--- config.mk ---
export PLATFORM = ihp-sg13g2
export DESIGN_NAME = combo_lock_sequencer
export DESIGN_NICKNAME = d
export VERILOG_FILES = /design/src/rtl/combo_lock_sequencer.sv
export SDC_FILE = /design/constraint.sdc
export NUM_CORES = 1
export LEC_CHECK = 0
export BUFFER_PORTS_ARGS = -buffer_cell sg13g2_buf_2
export CAP_MARGIN = 20
export CORE_ASPECT_RATIO = 0.6
export CORE_MARGIN = 20
export CORE_UTILIZATION = 47
export CTS_BUF_LIST = sg13g2_buf_16
export DETAILED_ROUTE_END_ITERATION = 7
export HOLD_SLACK_MARGIN = 0.12
export PLACE_DENSITY = 0.68
export SYNTH_ARGS = -nofsm -noshare
export SYNTH_HDL_FRONTEND = slang
export SYNTH_SLANG_ARGS = --single-unit
--- constraint.sdc ---
create_clock -name clk -period 1.4 [get_ports clk]
set_input_delay 0 -clock clk [delete_from_list [all_inputs] [get_ports clk]]
set_output_delay 0 -clock clk [all_outputs]
set_load 0.005 [all_outputs]
--- src/rtl/combo_lock_sequencer.sv ---
// combo_lock_sequencer
//   Automated dialer / self-test driver for the four-key hold-to-unlock lock.
//   On start it presses keys cumulatively in the order given by seq, adding
//   one key every HOLD_TICKS prescaled ticks. Once all four stages are held,
//   it waits up to TIMEOUT_TICKS ticks for unlock_in and then reports the
//   result.
//
// Ports
//   clk       : single clock, rising edge
//   rst       : synchronous active-high reset
//   start     : request a sequence (sampled only when idle)
//   seq[7:0]  : key order; seq[2k+1:2k] is the key index for stage k
//   abort     : synchronous cancel back to idle, no done pulse
//   unlock_in : unlock indication from the lock (sampled only while waiting)
//   keys[3:0] : key drive lines, bit i = key i pressed
//   tick      : one-clk pulse at each prescaler wrap while busy
//   busy      : high while pressing or waiting
//   done      : one-clk pulse when a sequence completes
//   pass      : result of the last completed sequence
module combo_lock_sequencer #(
    parameter int unsigned PRESCALE_BITS = 14,
    parameter int unsigned HOLD_TICKS    = 12,
    parameter int unsigned TIMEOUT_TICKS = 8
) (
    input  logic       clk,
    input  logic       rst,
    input  logic       start,
    input  logic [7:0] seq,
    input  logic       abort,
    input  logic       unlock_in,
    output logic [3:0] keys,
    output logic       tick,
    output logic       busy,
    output logic       done,
    output logic       pass
);

    localparam logic [1:0] ST_IDLE  = 2'd0;
    localparam logic [1:0] ST_PRESS = 2'd1;
    localparam logic [1:0] ST_WAIT  = 2'd2;

    logic [1:0]               state;
    logic [PRESCALE_BITS-1:0] presc;
    logic [7:0]               hold_cnt;
    logic [7:0]               tout_cnt;
    logic [1:0]               stage;
    logic [7:0]               seq_r;
    logic [1:0]               next_stage;
    logic [1:0]               next_key;

    function automatic logic [3:0] onehot(input logic [1:0] k);
        return 4'b0001 << k;
    endfunction

    assign next_stage = stage + 2'd1;
    assign next_key   = seq_r[{next_stage, 1'b0} +: 2];

    // busy is registered, so tick is a decode of registered state only.
    assign tick = busy && (presc == '1);

    always_ff @(posedge clk) begin
        if (rst) begin
            state    <= ST_IDLE;
            presc    <= '0;
            hold_cnt <= '0;
            tout_cnt <= '0;
            stage    <= '0;
            seq_r    <= '0;
            keys     <= '0;
            busy     <= 1'b0;
            done     <= 1'b0;
            pass     <= 1'b0;
        end else begin
            done <= 1'b0;
            if (abort) begin
                state    <= ST_IDLE;
                presc    <= '0;
                hold_cnt <= '0;
                tout_cnt <= '0;
                stage    <= '0;
                keys     <= '0;
                busy     <= 1'b0;
            end else begin
                case (state)
                    ST_IDLE: begin
                        if (start) begin
                            seq_r    <= seq;
                            presc    <= '0;
                            hold_cnt <= '0;
                            tout_cnt <= '0;
                            stage    <= '0;
                            pass     <= 1'b0;
                            keys     <= onehot(seq[1:0]);
                            busy     <= 1'b1;
                            state    <= ST_PRESS;
                        end
                    end
                    ST_PRESS: begin
                        presc <= presc + 1'b1;
                        if (tick) begin
                            if (hold_cnt == 8'(HOLD_TICKS - 1)) begin
                                hold_cnt <= '0;
                                if (stage == 2'd3) begin
                                    state <= ST_WAIT;
                                end else begin
                                    stage <= next_stage;
                                    keys  <= keys | onehot(next_key);
                                end
                            end else begin
                                hold_cnt <= hold_cnt + 8'd1;
                            end
                        end
                    end
                    ST_WAIT: begin
                        presc <= presc + 1'b1;
                        // Unlock is checked first so it wins over a
                        // coincident timeout tick.
                        if (unlock_in) begin
                            pass  <= 1'b1;
                            done  <= 1'b1;
                            keys  <= '0;
                            busy  <= 1'b0;
                            state <= ST_IDLE;
                        end else if (tick) begin
                            if (tout_cnt == 8'(TIMEOUT_TICKS - 1)) begin
                                pass  <= 1'b0;
                                done  <= 1'b1;
                                keys  <= '0;
                                busy  <= 1'b0;
                                state <= ST_IDLE;
                            end else begin
                                tout_cnt <= tout_cnt + 8'd1;
                            end
                        end
                    end
                    default: begin
                        state <= ST_IDLE;
                        keys  <= '0;
                        busy  <= 1'b0;
                    end
                endcase
            end
        end
    end

endmodule
# == Word-level counts from Yosys, hierarchy flattened ==
# Cells that the tools add are included.
# op_classes
addsub,4
eq_ne,16
shifts,3
mux,42
n_bitwise,4
reduce_logical,17
# ops
cell,n
2-to-1 mux 8 bit,6
one-hot mux 8 bit (2 select lines),2
2-to-1 mux 4 bit,7
one-hot mux 14 bit (2 select lines),1
2-to-1 mux 2 bit,11
"adder 8 x 1 -> 8 bit, second input constant",2
"inequality test 2 bit, second input constant",8
AND reduction 5 bit,3
"adder 14 x 1 -> 14 bit, second input constant",1
"equality test 14 bit, second input constant",1
2-to-1 mux 14 bit,1
one-hot mux 4 bit (3 select lines),1
AND reduction 6 bit,2
2-to-1 mux 1 bit,9
"equality test 8 x 3 -> 1 bit, second input constant",1
"equality test 8 x 4 -> 1 bit, second input constant",1
variable part select 8 x 4 -> 2 bit,1
"<< shifter 1 x 2 -> 4 bit, first input constant",2
"inequality test 3 bit, second input constant",2
one-hot mux 2 bit (3 select lines),1
AND reduction 3 bit,2
nonzero test 2 bit,3
"equality test 2 bit, second input constant",2
bitwise OR 4 bit,1
12 further kinds,15
# totals
register_bits,49
inputBits,13
output_inout_bits,8
word_cells,96

# == Depth between registers and ports, before layout ==
# Gate-level depths: netlist of the first run.
# depth
ltp_word,8
mapped_depth,7
depth_no_buf,5

# == Worst setup path before layout of the first run ==
# OpenSTA, ideal clock, no wires.
# synth_path
path_type,register to register
from,register presc[10]
to,register tout_cnt[4]
setup_ns,0.122
arrival_time_ns,1.263
required_ns,1.278
slack_ns,0.015
path_stages_with_launch,6
path_cell_list,dfrbpq_1 nand4_1 nor4_2 nand4_1 a21oi_1 mux2_1
# synth_via
elab_chain_len,4
# synth_lines
element,line,source
from (decl),43,logic [PRESCALE_BITS-1:0] presc;
from (signal assigned),99,presc <= presc + 1'b1;
from (signal assigned),115,presc <= presc + 1'b1;
equality test 14 bit,59,assign tick = busy && (presc == '1);
logical AND 1 bit,59,
inequality test 2 bit (no source line),-,
AND reduction 5 bit (no source line),-,
to (signal assigned),132,tout_cnt <= tout_cnt + 8'd1;
to (decl),45,logic [7:0] tout_cnt;
# Every way passes these cells.
# A chain may end at the register's enable or synchronous reset.

# == Worst setup path in the final report of the first run ==
# layout_path
from,register presc[0]
to,register tout_cnt[1]
# Same word-level chain as after synthesis.

==> results of run 1 <==
[registers in the layout (all words and copies together), names as in the netlist]
signal / count
tout_cnt: 8
busy: 1
seq_r: 8
keys: 4
done: 1
state: 2
hold_cnt: 8
stage: 2
pass: 1
presc: 14
[layout by cell type, fill, tap and decap left out, types with 5 or more instances in the layout]
master	synthesis	final
and4_1	8	8
inv_1	9	16
mux2_1	7	7
nand2_1	24	24
nor2b_1	6	6
buf_16	0	9
nand3b_1	7	7
or3_1	6	6
o21ai_1	28	28
nand4_1	10	10
buf_1	17	46
tiehi	1	49
buf_2	0	25
nand2b_1	11	11
a21oi_1	51	49
nor2_1	36	36
nor3_1	10	10
nor4_1	9	9
dlygate4sd3_1	0	10
or2_1	5	5
nand3_1	19	19
xor2_1	5	5
and2_1	12	12
dfrbpq_1	49	45
[area by class of cell]
cell class              count  area [um2]
inverters                   9        49.0
clock buffers               9         408
fillers                   593        4110
flip-flops and latches     49        2410
clock inverters             7        38.1
multi-input cells         274        2760
repair buffers             84         767
tie cells                  49         356
[worst max-delay path, cell delays in order, from the launching register on]
cell and delay [ps]:
dfrbpq_2 210, nand4_1 190, nor4_2 250, nand3_1 230, a21oi_1 150, mux2_1 180
[cells in the mapped netlist, types with 4 or more instances]
cell type and number:
or3_1 6, buf_1 17, xor2_1 5, nand3_1 19
nand2b_1 11, nand4_1 10, a21oi_1 51, inv_1 9
nor2_1 36, dfrbpq_1 49, mux2_1 7, and2_1 12
or2_1 5, and4_1 8, nor4_1 9, nor3_1 10
a21o_1 4, nand2_1 24, a221oi_1 4, o21ai_1 28
nand3b_1 7, nor2b_1 6
[kinds of logic after synthesis]
group	Yosys count	synth area share, %
AND/OR/NAND/NOR	170	30.1
flip-flops	49	45.0
multiplexers	9	3.81
XOR/XNOR	8	2.18
AO/OA/AOI/OAI	87	15.5
buffers and inverters	26	3.23
other	1	0.136
[worst min path at each step]
stage          slack (ps)        to  cells after the start
5_1_grt               150      pass                      4
3_3_place_gp          160  seq_r[5]                      2
4_1_cts               140      pass                      4
2_1_floorplan         110  seq_r[0]                      2
6_report              150      pass                      4
3_5_place_dp          180  seq_r[5]                      2
[timing repair]
| item | 4_1_cts | 5_1_grt |
|---|---|---|
| hold buffers | 10 | 0 |
| gates resized for setup | 0 | 8 |
| setup buffers | 1 | 3 |
| hold endpoints to repair | 9 | 0 |
| endpoints found under the setup margin | 4 | 10 |
| pin swaps | 1 | 5 |
[metrics by stage]
| step | hold WS, ps | TNS (ps) |
|---|---|---|
| after detailed placement | 177 | 0 |
| after global placement | 164 | 0 |
| after floorplan | 106 | 0 |
| after CTS | 135 | 0 |
| after global routing | 153 | -2.92 |
| final | 147 | 0 |
[layer usage]
metal / share of wire [%] / global-route usage, % / wire, um / vias up
Metal2: 50 / 16.3 / 5580 / 1309
Metal4: 2.1 / 0 / 232 / 4
Metal3: 48 / 12.6 / 5320 / 60
Metal1: - / - / - / 1502
Metal5: 0.46 / 0 / 51 / -
[where the power goes]
part           total [mW]  switching [mW]  internal (mW)
Sequential           1.93         0.00752           1.92
Clock                1.39           0.443          0.949
Combinational       0.185           0.113         0.0721
Total                3.51           0.563           2.94
==> metrics, run 1 <==
DR pass1 iterations=4; DR vias=2,875; ANT cells=0; placed cell count=451; Setup crit end=tout_cnt[1]; Startpoint Class=flop; crit path kind=flop to flop; # Taps=0; first-pass GRT wire length=18,000 um; status=finished clean; pins over their fanout limit=0; antenna violations before repair=0; area leader, netlist=dfrbpq_1; DP Area=6110 um2; post-synth top area share=45.0%; worst-path fanout max=7; top post-synthesis cells by area=dfrbpq_1 45%, a21oi_1 8.7%, nor2_1 4.9%, o21ai_1 4.8%, nand2_1 3.3%; Die W=177 um; clock slew at reported path FFs=20 ps; RR Startpoint=presc[0]; Cells after Synth=350; CTS H-tree lvls=3; I/O pin count=21; Area Growth Syn to Fin=27.3%; final HPWL from detailed placement=8480 um; Core Area=10,900 um2; nets=489; Tmin final=1330 ps; Mapped Area=5330 um2; Initial Util=48.9%; skew final=3.61 ps; routed vias/inst=5.98; fin crit share=95.0%; Core Util, Final=62.3%; synthesized area per cell=15.2 um2; yosys warns=1; die area=21,700 um2; max_slew headroom=87.6%; Synth Flop Type=dfrbpq_1; DIE HEIGHT=122 um; largest net degree at the start of global routing=9; Setup Viol. Count Final=0; VDD IR max=0.00694 V; Final GP Congestion=0.466; grt ovf=0; Final ANT Viol Nets=0; Setup WS post-layout=70.5 ps; max cap viols=0; hold path startpoint=unlock_in; FF-to-FF setup slack=70 ps; Worst-Skew Late Latency=160 ps; measured slew at the worst slew-check pin=310 ps; DRC=0; Final Power=3.51 mW; Yosys cell types=28; WL per Instance=23.3 um; share of cells above drive strength 1=9.36%; fin. max-slew vios=0; Root Buffer=buf_16; Yosys reg bits=49; TritonCTS Buffers=9; Clock Path Buffers=2; required time of the critical path=1450 ps; post-route cell area=6790 um2; Final Non-Filler Cells=481; TritonCTS clock tree=done; Leak=288 nW; cell depth of the worst flop-to-flop path=5; Worst R2R End=tout_cnt[1]; clock sinks=49; Hold Crit Class=input pin to flop; All-Layer GR Usage=7.14%; Final Hold Viols=0; Worst Setup End Kind=flop; power density over cell area=517 nW/um2; Max Fclk=752 MHz; vias in the first global route=2,947; DRT iter0 DRCs=153; port bufs=20; post-synthesis sequential area ratio=45.0%; pre-CTS WS=5.20 ps; Worst Setup SP=presc[0]; Post-Route WL=11,200 um; Arr. time, crit path=1370 ps; # rows=21
Power figures use the tool's default switching activity.
==> inputs of run 2 (changes only) <==
Settings changed: RECOVER_POWER set to 50.
==> run 2 against run 1 <==
Final area down 0.35%. Utilization decreased by 0.22 points. Largest cell class unchanged. Clock power is essentially flat. Sequential share of layout area rose by 0.12 points. Global-route usage is the same. Setup slack lost 5.6 ps. Critical endpoint is now keys[2]. Wire length increased by 0.29%. Combinational power about the same. Non-clock buffer count unchanged.
==> metrics, run 2 (synthesized netlist as in run 1, its figures left out) <==
pins over their fanout limit=0 (unchanged); RR Startpoint=presc[0]; Final Non-Filler Cells=481 (unchanged); share of cells above drive strength 1=7.28% (-2.1 points); fin crit share=95.4% (+0.40 points); measured slew at the worst slew-check pin=315 ps (+4.32 ps); Root Buffer=buf_16; number of flip-flops in the largest register=14 (unchanged); power density over cell area=518 nW/um2 (+0.29%); most common cell after layout, fill and taps aside=buf_1; DRT iter0 DRCs=162 (+5.9%); Startpoint Class=flop; Metal4 wire len=337 um (+45%); Worst path slowest cell=or4_1; Final GP Congestion=0.466 (unchanged); WL per Instance=23.3 um (+0.29%); TritonCTS Buffers=9 (unchanged); clock slew at reported path FFs=20 ps (about the same); critical path depth=6 (+1); FF-to-FF setup slack=60 ps (about the same); All-Layer GR Usage=7.14% (unchanged); Tmin final=1340 ps (+5.57 ps); grt ovf=0 (unchanged); Die W=177 um (unchanged); nets=489 (unchanged); Sw Share=16.1% (about the same); Setup crit end=keys[2]; antenna violations before repair=0 (unchanged); crit path kind=flop to flop; DR vias=2,860 (-0.52%); Reg with most FFs=presc; cell depth of the worst flop-to-flop path=6 (+1); routed vias/inst=5.95 (-0.52%); worst-path fanout max=8 (+1); largest net degree at the start of global routing=9 (unchanged); first-pass GRT wire length=18,000 um (unchanged); Seq pwr share=55.1% (about the same); Initial Util=48.9% (unchanged); clock sinks=49 (unchanged); worst path bufs/invs=1 (+1); WL Metal3=5390 um (+1.3%); Final Hold Viols=0 (unchanged); Leak=288 nW (about the same); I/O pin count=21 (unchanged); Core Area=10,900 um2 (unchanged); VDD IR max=0.00693 V (-0.12%); Max Fclk=749 MHz (-0.42%); worst path cell trace=nand4_1 -> or4_1 -> a221oi_1 -> buf_2 -> and4_1 -> nor3_1; Final Power=3.50 mW (about the same); fin. max-slew vios=0 (unchanged); area taken by flip-flops and latches=2410 um2 (unchanged); TritonCTS clock tree=done; max cap viols=0 (unchanged); max_slew headroom=87.5% (-0.17 points); Metal2 wire length=5490 um (-1.6%); Setup Viol. Count Final=0 (unchanged); Final ANT Viol Nets=0 (unchanged); # rows=21 (unchanged); DR pass1 iterations=4 (unchanged); # Taps=0 (unchanged); DRC=0 (unchanged); Worst R2R End=keys[2]; Setup TNS Final=0 ps (unchanged); DIE HEIGHT=122 um (unchanged); Arr. time, crit path=1370 ps (about the same); Area Growth Syn to Fin=26.9%; vias in the first global route=2,947 (unchanged); placed cell count=451 (unchanged); number of fill cells in the layout=596 (+0.51%); ANT cells=0 (unchanged); hold path startpoint=unlock_in; die area=21,700 um2 (unchanged); CP peak stage delay=240 ps (about the same); Worst-Skew Late Latency=160 ps (about the same); required time of the critical path=1440 ps (about the same); switching power of the nets=563 uW (about the same); Worst Setup SP=presc[0]; delay-heaviest family, CP=simple AND/OR/NAND/NOR gates; Hold Crit Class=input pin to flop; Post-Route WL=11,200 um (+0.29%); area occupied by multi-input gates=2760 um2 (unchanged); CTS H-tree lvls=3 (unchanged); Clock Path Buffers=2 (unchanged); skew final=3.37 ps (-0.235 ps); status=finished clean; final HPWL from detailed placement=8480 um (unchanged); Worst Setup End Kind=flop; most frequent cells in the layout=56 x buf_1, 49 x a21oi_1, 49 x tiehi; Int Power=2.94 mW (about the same); combinational share of power=5.2% (about the same); Clock power frac=39.7% (about the same); port bufs=20 (unchanged)
## run 2: cell types whose count changed in the layout (fill, tap and decap cells not counted)
cell,before,now
buf_1,46,56
buf_2,25,16
buf_4,3,2
## run 2: power by group through the flow
stage	Combinational [mW]	Sequential, mW	Clock (mW)
6_report	0.183	1.93	1.39
3_3_place_gp	0.160	1.94	0
4_1_cts	0.181	1.93	1.41
3_5_place_dp	0.164	1.94	0
2_1_floorplan	0.103	1.94	0
5_1_grt	0.204	1.93	1.47
## run 2: area by class of cell
| cell class | instances | area share (%) |
|---|---|---|
| clock buffer | 9 | 6.04 |
| clock inverter | 7 | 0.563 |
| inverter | 9 | 0.724 |
| multi-input combinational | 274 | 40.8 |
| sequential | 49 | 35.6 |
| tie | 49 | 5.26 |
| timing repair buffer | 84 | 11.0 |
## run 2: worst min-delay path by stage
stage | cells past startpoint | to
3_3_place_gp | 2 | seq_r[5]
4_1_cts | 4 | pass
2_1_floorplan | 2 | seq_r[0]
5_1_grt | 4 | pass
3_5_place_dp | 2 | seq_r[5]
6_report | 4 | pass
## run 2: repair_timing
action / CTS / global route
resized for setup: 0 / 8
setup buffers: 1 / 3
endpoints found under the setup margin: 4 / 10
hold buffers: 10 / 0
hold endpoints to repair: 9 / 0
pin swaps: 1 / 5
## run 2: worst reg2reg max path, stage delays in order (launching register included)
cell	delay, ps
dfrbpq_2	220
nand4_1	190
or4_1	240
a221oi_1	180
buf_2	170
and4_1	180
nor3_1	40
## run 2: per-layer routing
metal / track usage [%] / vias to the layer above / share of wire [%]
Metal5: 0 / - / 0
Metal4: 0 / 0 / 3.0
Metal3: 12.6 / 63 / 48
Metal2: 16.3 / 1293 / 49
Metal1: - / 1504 / -
## run 2: per-stage QoR
stage	cell area (um2)	hold slack (ps)	setup WS, ps	util [%]
floorplan	5680	106	15.4	-
global placement	6110	164	13.8	56.1
detailed placement	6110	177	5.20	56.1
CTS	6740	135	8.12	61.8
global route	6760	153	-27.9	62.1
finish	6760	142	65.0	62.1
==> inputs of run 3 (changes only) <==
Settings changed: CTS_BUF_LIST sg13g2_buf_16 to sg13g2_buf_4.
==> run 3 against run 2 <==
Combinational power increased by 2%. Utilization shrank 2.4 points. Final cell count increased by 0.21%. Sequential power about the same. Maximum frequency shrank 0.73%. Setup slack worse by 9.8 ps. Via count rose by 0.45%. Clock skew is 7.1 ps higher. Largest cell class unchanged. Largest power group unchanged.
==> metrics, run 3 (synthesized netlist as in run 1, its figures left out) <==
Area Growth Syn to Fin=22.0%; Setup WS post-layout=55.1 ps (-9.81 ps); grt ovf=0 (unchanged); Initial Util=48.9% (unchanged); Clock Path Buffers=2 (unchanged); die area=21,700 um2 (unchanged); routed vias/inst=5.96 (+0.25%); crit path kind=flop to flop; skew final=10.5 ps (+7.13 ps); placed cell count=451 (unchanged); most frequent cells in the layout=54 x buf_1, 51 x a21oi_1, 49 x tiehi; max_slew headroom=87.5% (+0.092 points); Clock power frac=21.8% (-18 points); switching power of the nets=453 uW (-19%); Final Non-Filler Cells=482 (+0.21%); DRC=0 (unchanged); clock slew at reported path FFs=50 ps (+30 ps); worst-path fanout max=6 (-2); DRT iter0 DRCs=156 (-3.7%); fin. max-slew vios=0 (unchanged); required time of the critical path=1530 ps (+90 ps); most common cell after layout, fill and taps aside=buf_1; TritonCTS Buffers=9 (unchanged); Startpoint Class=flop; pins over their fanout limit=0 (unchanged); Final GP Congestion=0.466 (unchanged); max cap viols=0 (unchanged); vias in the first global route=2,969 (+0.75%); power density over cell area=413 nW/um2 (-20%); fin crit share=96.1% (+0.70 points); Setup Viol. Count Final=0 (unchanged); largest net degree at the start of global routing=9 (unchanged); Hold Crit Class=input pin to flop; TritonCTS clock tree=done; number of flip-flops in the largest register=14 (unchanged); Setup TNS Final=0 ps (unchanged); # rows=21 (unchanged); measured slew at the worst slew-check pin=312 ps (-2.30 ps); Int Power=2.23 mW (-24%); Core Util, Final=59.7% (-2.4 points); Worst path slowest cell=dfrbpq_1; DR vias=2,873 (+0.45%); Die W=177 um (unchanged); combinational share of power=7.0% (+1.8 points); Arr. time, crit path=1480 ps (+110 ps); I/O pin count=21 (unchanged); Sw Share=16.9% (+0.81 points); final HPWL from detailed placement=8480 um (unchanged); Max Fclk=744 MHz (-0.73%); Reg with most FFs=presc; Root Buffer=buf_4; CP peak stage delay=250 ps (about the same); Worst-Skew Late Latency=250 ps (+90 ps); antenna violations before repair=0 (unchanged); Tmin final=1340 ps (+9.81 ps); VDD IR max=0.00830 V (+20%); ANT cells=0 (unchanged); Final Power=2.69 mW (-23%); # Taps=0 (unchanged); Post-Route WL=11,200 um (-0.54%); clock sinks=49 (unchanged); pre-CTS WS=5.20 ps (unchanged); Leak=295 nW (+2.5%); status=finished clean; worst path bufs/invs=0 (-1); WL per Instance=23.1 um (-0.75%); nets=490 (+0.20%); DIE HEIGHT=122 um (unchanged); worst path cell trace=nand4_1 -> nor4_2 -> nand3_1 -> a21oi_1 -> mux2_1; port bufs=20 (unchanged); CTS H-tree lvls=3 (unchanged); Final Hold Viols=0 (unchanged); Worst Setup End Kind=flop; first-pass GRT wire length=17,900 um (-0.64%); DR pass1 iterations=4 (unchanged); Core Area=10,900 um2 (unchanged); Seq pwr share=71.3% (+16 points); delay-heaviest family, CP=simple AND/OR/NAND/NOR gates; All-Layer GR Usage=7.09% (-0.050 points); share of cells above drive strength 1=6.64% (-0.64 points); Final ANT Viol Nets=0 (unchanged)
==> run 3: layout make-up <==
type / count / area (um2)
timing repair buffer: 85 / 777
clock buffer: 9 / 131
fill: 612 / 4390
sequential: 49 / 2400
multi-input combinational: 274 / 2750
tie: 49 / 356
clock inverter: 7 / 38.1
inverter: 9 / 49.0
==> run 3: path summary, 6_finish.rpt <==
| path | start | to | slack, ps | cells after the start |
|---|---|---|---|---|
| worst max-delay path | presc[1] | tout_cnt[1] | 60 | 5 |
| worst min-delay path | rst | seq_r[5] | 290 | 3 |
| worst max register to register | presc[1] | tout_cnt[1] | 60 | 5 |
| worst min register to register | keys[3] | keys[3] | 310 | 2 |
==> run 3: power groups by stage <==
stage               sequential, mW  clock (mW)  combinational [mW]
finish                        1.92       0.585               0.187
global route                  1.91       0.656               0.207
CTS                           1.91       0.603               0.184
detailed placement            1.94           0               0.164
global placement              1.94           0               0.160
floorplan                     1.94           0               0.103
==> run 3: per-layer routing <==
layer	routed length, um	vias up	GRT usage (%)	part of all wire, %
Metal5	0	-	0	0
Metal4	339	0	0	3.0
Metal3	5410	57	12.9	49
Metal1	-	1508	-	-
Metal2	5400	1308	15.7	48
==> run 3: what timing repair did <==
| action | CTS | global route |
|---|---|---|
| endpoints found under the setup margin | 4 | 14 |
| hold buffers | 12 | 0 |
| pin swaps | 1 | 4 |
| gates resized for setup | 0 | 4 |
| setup buffers | 1 | 2 |
| endpoints found under the hold margin | 19 | 0 |
==> run 3: stage by stage <==
step | area [um2] | hold slack (ps)
3_5_place_dp | 6110 | 177
3_3_place_gp | 6110 | 164
6_report | 6500 | 285
2_1_floorplan | 5680 | 106
4_1_cts | 6490 | 270
5_1_grt | 6500 | 284
==> run 3: worst register-to-register path: cells and delay by family, from the launching register on <==
kind	cells	stage delay (ps)
compound gates	1	150
flops	1	250
mux	1	180
simple gates	3	670
